### src/rtl/uart_rx_frame_check.sv
`default_nettype none
// ============================================================================
// Module   : uart_rx_frame_check
// Purpose  : UART receive-frame checker. Follows frame position from the
//            oversampler's per-bit strobe, assembles the data word LSB-first,
//            computes parity serially and checks start/parity/stop bits.
//            Reports per-frame status and keeps saturating error counters.
// Ports    : CLK, RST (async, active-low)
//            bit_vld, sampled_bit        - per-bit strobe and sampled value
//            PAR_EN, PAR_TYP, STOP2      - frame config, latched at start bit
//            err_clr                     - synchronous clear of both counters
//            frm_done, P_DATA            - frame complete pulse, data word
//            par_err, stp_err            - status of the last frame
//            strt_glitch                 - start bit sampled 1, frame aborted
//            par_err_cnt, stp_err_cnt    - saturating error counters
// Revision : 1.0 - initial release
// ============================================================================
module uart_rx_frame_check #(
    parameter int DATA_WIDTH = 8,
    parameter int CNT_WIDTH  = 8
) (
    input  logic                  CLK,
    input  logic                  RST,
    input  logic                  bit_vld,
    input  logic                  sampled_bit,
    input  logic                  PAR_EN,
    input  logic [1:0]            PAR_TYP,
    input  logic                  STOP2,
    input  logic                  err_clr,
    output logic                  frm_done,
    output logic [DATA_WIDTH-1:0] P_DATA,
    output logic                  par_err,
    output logic                  stp_err,
    output logic                  strt_glitch,
    output logic [CNT_WIDTH-1:0]  par_err_cnt,
    output logic [CNT_WIDTH-1:0]  stp_err_cnt
);

    typedef enum logic [2:0] {
        S_IDLE   = 3'd0,
        S_DATA   = 3'd1,
        S_PARITY = 3'd2,
        S_STOP1  = 3'd3,
        S_STOP2  = 3'd4
    } state_t;

    localparam int                   c_BCW      = (DATA_WIDTH > 1) ? $clog2(DATA_WIDTH) : 1;
    localparam logic [c_BCW-1:0]     c_LAST_BIT = c_BCW'(DATA_WIDTH - 1);
    localparam logic [c_BCW-1:0]     c_BIT_ONE  = c_BCW'(1);
    localparam logic [CNT_WIDTH-1:0] c_CNT_MAX  = {CNT_WIDTH{1'b1}};
    localparam logic [CNT_WIDTH-1:0] c_CNT_ONE  = CNT_WIDTH'(1);

    state_t                  r_state;
    state_t                  w_state_nxt;
    logic [DATA_WIDTH-1:0]   r_shift;
    logic [c_BCW-1:0]        r_bit_cnt;
    logic                    r_acc;
    logic                    r_par_en;
    logic [1:0]              r_par_typ;
    logic                    r_stop2;
    logic                    r_par_bad;
    logic                    r_stop_bad;

    logic                    w_start;
    logic                    w_glitch;
    logic                    w_shift;
    logic                    w_par_chk;
    logic                    w_stop_smp;
    logic                    w_done;
    logic                    w_par_exp;
    logic                    w_stop_bad;

    // State register
    always_ff @(posedge CLK or negedge RST) begin
        if (!RST) begin
            r_state <= S_IDLE;
        end else begin
            r_state <= w_state_nxt;
        end
    end

    // Next state and per-strobe action decode; nothing moves without bit_vld
    always_comb begin
        w_state_nxt = r_state;
        w_start     = 1'b0;
        w_glitch    = 1'b0;
        w_shift     = 1'b0;
        w_par_chk   = 1'b0;
        w_stop_smp  = 1'b0;
        w_done      = 1'b0;
        if (bit_vld) begin
            case (r_state)
                S_IDLE: begin
                    if (sampled_bit) begin
                        w_glitch = 1'b1;
                    end else begin
                        w_start     = 1'b1;
                        w_state_nxt = S_DATA;
                    end
                end
                S_DATA: begin
                    w_shift = 1'b1;
                    if (r_bit_cnt == c_LAST_BIT) begin
                        w_state_nxt = r_par_en ? S_PARITY : S_STOP1;
                    end
                end
                S_PARITY: begin
                    w_par_chk   = 1'b1;
                    w_state_nxt = S_STOP1;
                end
                S_STOP1: begin
                    w_stop_smp = 1'b1;
                    if (r_stop2) begin
                        w_state_nxt = S_STOP2;
                    end else begin
                        w_done      = 1'b1;
                        w_state_nxt = S_IDLE;
                    end
                end
                S_STOP2: begin
                    w_stop_smp  = 1'b1;
                    w_done      = 1'b1;
                    w_state_nxt = S_IDLE;
                end
                default: w_state_nxt = S_IDLE;
            endcase
        end
    end

    // Expected parity bit from the latched parity type
    always_comb begin
        case (r_par_typ)
            2'b00:   w_par_exp = r_acc;
            2'b01:   w_par_exp = ~r_acc;
            2'b10:   w_par_exp = 1'b1;
            default: w_par_exp = 1'b0;
        endcase
    end

    // Stop flag including the bit being sampled now, so the completing edge
    // can publish it without waiting for r_stop_bad to update.
    assign w_stop_bad = ~sampled_bit | ((r_state == S_STOP2) & r_stop_bad);

    // Frame datapath and registered status outputs
    always_ff @(posedge CLK or negedge RST) begin
        if (!RST) begin
            r_shift     <= '0;
            r_bit_cnt   <= '0;
            r_acc       <= 1'b0;
            r_par_en    <= 1'b0;
            r_par_typ   <= 2'b00;
            r_stop2     <= 1'b0;
            r_par_bad   <= 1'b0;
            r_stop_bad  <= 1'b0;
            P_DATA      <= '0;
            par_err     <= 1'b0;
            stp_err     <= 1'b0;
            frm_done    <= 1'b0;
            strt_glitch <= 1'b0;
        end else begin
            frm_done    <= w_done;
            strt_glitch <= w_glitch;
            if (w_start) begin
                r_shift    <= '0;
                r_bit_cnt  <= '0;
                r_acc      <= 1'b0;
                r_par_en   <= PAR_EN;
                r_par_typ  <= PAR_TYP;
                r_stop2    <= STOP2;
                r_par_bad  <= 1'b0;
                r_stop_bad <= 1'b0;
            end
            if (w_shift) begin
                r_shift   <= {sampled_bit, r_shift[DATA_WIDTH-1:1]};
                r_acc     <= r_acc ^ sampled_bit;
                r_bit_cnt <= r_bit_cnt + c_BIT_ONE;
            end
            if (w_par_chk) begin
                r_par_bad <= sampled_bit ^ w_par_exp;
            end
            if (w_stop_smp) begin
                r_stop_bad <= w_stop_bad;
            end
            if (w_done) begin
                P_DATA  <= r_shift;
                par_err <= r_par_en & r_par_bad;
                stp_err <= w_stop_bad;
            end
        end
    end

    // Error counters step on the frm_done cycle; err_clr has priority
    always_ff @(posedge CLK or negedge RST) begin
        if (!RST) begin
            par_err_cnt <= '0;
            stp_err_cnt <= '0;
        end else if (err_clr) begin
            par_err_cnt <= '0;
            stp_err_cnt <= '0;
        end else begin
            if (frm_done && par_err && (par_err_cnt != c_CNT_MAX)) begin
                par_err_cnt <= par_err_cnt + c_CNT_ONE;
            end
            if (frm_done && stp_err && (stp_err_cnt != c_CNT_MAX)) begin
                stp_err_cnt <= stp_err_cnt + c_CNT_ONE;
            end
        end
    end

endmodule
`default_nettype wire
### config.mk
export PLATFORM = asap7
export DESIGN_NAME = uart_rx_frame_check
export DESIGN_NICKNAME = d
export VERILOG_FILES = /design/src/rtl/uart_rx_frame_check.sv
export SDC_FILE = /design/constraint.sdc
export NUM_CORES = 1
export LEC_CHECK = 0
export BUFFER_PORTS_ARGS = -buffer_cell BUFx2_ASAP7_75t_R
export CAP_MARGIN = 20
export CORE_ASPECT_RATIO = 0.9
export CORE_MARGIN = 2
export CORE_UTILIZATION = 30
export CORNER = WC
export CTS_CLUSTER_DIAMETER = 15
export CTS_CLUSTER_SIZE = 20
export DETAILED_ROUTE_END_ITERATION = 8
export PLACE_DENSITY = 0.48
export SYNTH_ARGS = -nofsm -noshare
export SYNTH_HDL_FRONTEND = slang
export SYNTH_SLANG_ARGS = --single-unit
### constraint.sdc
# times in ps, capacitances in fF
create_clock -name CLK -period 470 [get_ports CLK]
set_input_delay 94 -clock CLK [delete_from_list [all_inputs] [get_ports CLK]]
set_output_delay 94 -clock CLK [all_outputs]
set_load 0.5 [all_outputs]
==> impl_metrics.csv <==
group,metric,value,unit
cells_and_area,diodes,0,
logic_synthesis,synthAdderAreaFrac,0,%
worst_setup_path,cpPeakStageDelay,142,ps
worst_setup_path,crit_chain,"INVx1 -> OR3x1 -> AO21x1 -> BUFx2 -> AOI22x1",
job,cap_violations,0,
floorplanning,design.die.area,229.8,um2
logic_synthesis,synth_area_per_cell,0.1481,um2
global_routing,grt_overflow,0,
worst_setup_path,crit_start,"r_state[1]",
worst_setup_path,endpoint_kind,"register",
global_routing,first_global_vias,2260,
logic_synthesis,synth_cell_type_count,31,
timing,tightest_slew,177.1,ps
clock_tree,cts_setup_buffers,0,
clock_tree,cts_resized,0,
placed_design,io_buffers,36,
timing,fin_skew,5.710,ps
clock_tree,cts_buffer_depth,2,
timing,timing.final.crit_period,402.7,ps
placed_design,hpwlAfterDp,542.7,um
drt,m2_length,333,um
timing,max_freq,2483,MHz
power_and_ir_drop,leakage,431.6,nW
floorplanning,io_pins,37,
logic_synthesis,synth_cells,252,
timing,fin_setup_tns,0,ps
drt,top_layer_used,"M5",
power_and_ir_drop,power.density,6145,mW/mm2
floorplanning,die_y,14.58,um
drt,drt_iter0_markers,93,
drt,m4_length,47,um
logic_synthesis,synth_comb_area_leader,"compound AO/OA/AOI/OAI gates",
logic_synthesis,synth-compound-area-share,20.43,%
drt,drc,0,
worst_setup_path,timing.rr.start,"r_state[1]",
clock_tree,insertion_delay,84,ps
floorplanning,rows,38,
floorplanning,die_x,15.76,um
clock_tree,cts.hold.buffers_added,0,
logic_synthesis,ys_ff_latch,49,
worst_setup_path,critPathSlowestCell,"DFFASRHQNx1",
logic_synthesis,syn_area,37.33,um2
timing,drv_slew,0,
worst_setup_path,cp.required,522,ps
cells_and_area,final_cells,412,
global_routing,grt_max_degree,26,
drt,antenna_left,0,
timing,slew_headroom,44.67,%
worst_setup_path,crit_path_start_kind,"register",
drt,routed_wl,724,um
global_routing,grt_pass1_wl,1.158,mm
hold_path,worstHoldPathType,"primary input to asynchronous set/reset pin",
floorplanning,initial_core_util,31.19,%
drt,wl_per_cell,1.757,um
timing,setup_viol,0,
drt,first_pass_iters,2,
logic_synthesis,synth.yosys.seq_area_share,49.77,%
cells_and_area,drive_gt1_share,28.27,%
clock_tree,numCtsBuffers,5,
drt,via_per_inst,5.956,
floorplanning,core_area,119.7,um2
timing,rsz0062_at_grt,"false",
outcome,outcome,"finished clean",
logic_synthesis,yosys.area_share.simple,18.71,%
logic_synthesis,yosysWarningCount,1,
global_routing,track_usage,3.884,%
worst_setup_path,worstPathArrival,455,ps
cells_and_area,nets,344,
drt,vias,2454,
clock_tree,cts_tree,"done",
logic_synthesis,synth_xor_area_share,2.148,%
placed_design,dp.cells,404,
clock_tree,cts_num_sinks,49,
timing,min_period_over_period,85.69,%
worst_setup_path,crit_type,"register to register",
clock_tree,cts.htree.levels,2,
cells_and_area,area_growth,18.79,%
drt,wl_m3,328,um
placed_design,gp_congestion,0.5298,
timing,hold_viol,0,
clock_tree,clkTransAtPathRegs,41,ps
power_and_ir_drop,vdd_drop_max,0.001632,V
worst_setup_path,cp_max_fo,11,
clock_tree,ctsRootBufferMaster,"BUFx4",
cells_and_area,num-fill-cells,633,
## area by class of cell
type                    instances  area (um2)  share of cell area [%]
clock buffers                   7      0.7582                   1.710
clock inverters                 1     0.07290                  0.1644
inverters                      40       1.750                   3.946
multi-input cells             144       15.41                   34.76
flip-flops and latches         49       18.57                   41.89
well taps                      76       2.216                   4.998
tie cells                      49       2.143                   4.834
repair buffers                 46       3.412                   7.695
## flip-flops by register name, summed over array words and instances, names as in the netlist
signal,flops
r_par_bad,1
par_err_cnt,8
r_par_en,1
frm_done,1
r_stop_bad,1
r_state,3
stp_err_cnt,8
P_DATA,8
r_shift,8
r_acc,1
strt_glitch,1
par_err,1
r_stop2,1
stp_err,1
r_bit_cnt,3
r_par_typ,2
## layout by cell type (no fill, tap or decap), types with 2 or more instances in the layout
| cell type | n |
|---|---|
| OAI21x1 | 14 |
| OA21x2 | 8 |
| AND5x1 | 2 |
| TIEHIx1 | 49 |
| AOI21x1 | 6 |
| BUFx2 | 45 |
| NAND2x1 | 4 |
| BUFx4 | 5 |
| OAI22x1 | 2 |
| OA211x2 | 7 |
| OR4x1 | 6 |
| DFFASRHQNx1 | 49 |
| AND3x1 | 8 |
| NOR3x1 | 4 |
| AOI211x1 | 2 |
| XNOR2x2 | 5 |
| OR3x1 | 18 |
| OR2x2 | 2 |
| AOI22x1 | 9 |
| AO21x1 | 13 |
| NOR2x1 | 11 |
| AND2x2 | 16 |
| INVx1 | 40 |
## worst max-delay path, delay by kind of cell, from the launching register on
| family | cells | cell delay [ps] |
|---|---|---|
| buf+inv | 2 | 94 |
| compound gates | 2 | 70 |
| flops | 1 | 142 |
| simple gates | 1 | 60 |
## path summary, 6_finish.rpt
| path | to | slack (ps) | depth (start not counted) |
|---|---|---|---|
| worst max-delay path | P_DATA[3] | 67 | 5 |
| worst min register to register | P_DATA[3] | 82 | 1 |
| max in group asynchronous | r_par_bad | 295 | 2 |
| worst min-delay path | stp_err_cnt[7] | 29 | 1 |
| worst max register to register | P_DATA[3] | 67 | 5 |
| min in group CLK | r_par_typ[1] | 35 | 2 |
## metrics by stage
| stage | util [%] | worst slack (ps) | instance area (um2) | total power, mW | hold slack [ps] |
|---|---|---|---|---|---|
| floorplan | - | 46.86 | 39.42 | 0.2028 | 65.75 |
| global placement | 36.35 | 60.76 | 43.51 | 0.2228 | 83.61 |
| detailed placement | 36.35 | 56.73 | 43.51 | 0.2228 | 83.61 |
| CTS | 37.05 | 68.71 | 44.34 | 0.2760 | 31.15 |
| global route | 37.05 | 52.46 | 44.34 | 0.2861 | 30.16 |
| finish | 37.05 | 67.27 | 44.34 | 0.2724 | 28.55 |
## routing by layer
metal / track usage [%] / vias to the layer above
M5: 0.8898 / 0
M2: 9.505 / 1385
M3: 7.091 / 90
M1: - / 958
M4: 1.529 / 21
M7: 0 / -
M6: 0 / 0
## cell families (layout without fill, tap and decap cells)
kind of cell    after synthesis  after routing
simple gates                 74             74
compound gates               65             65
buf+inv                      58             94
flops                        49             49
xor+xnor                      5              5
other cells                   1             49
## power breakdown
| group | internal [mW] | switching (mW) | total [mW] |
|---|---|---|---|
| Combinational | 0.0473 | 0.0423 | 0.0899 |
| Clock | 0.0230 | 0.0305 | 0.0535 |
| Sequential | 0.108 | 0.0210 | 0.129 |
## Yosys cell counts, drive strengths merged
library cell / number / area [um2]
AND2: 16 / 1.400
AND3: 8 / 0.6998
AND4: 1 / 0.1021
AND5: 2 / 0.2333
AO21: 13 / 1.137
AO22: 1 / 0.1312
AO221: 1 / 0.1458
AO222: 1 / 0.1750
AO32: 1 / 0.1166
AOI21: 6 / 0.6998
AOI211: 2 / 0.3499
AOI22: 9 / 1.312
BUF: 18 / 1.545
DFFASRHQN: 49 / 18.57
INV: 40 / 1.750
NAND2: 4 / 0.3499
NOR2: 11 / 0.9623
NOR3: 4 / 0.6415
OA21: 8 / 0.8165
OA211: 7 / 0.8165
OAI21: 14 / 1.633
OAI22: 2 / 0.2916
OR2: 3 / 0.2916
OR3: 18 / 1.575
OR4: 7 / 0.7290
TIEHI: 1 / 0.04374
XNOR2: 5 / 0.8019
Power figures use the tool's default switching activity.
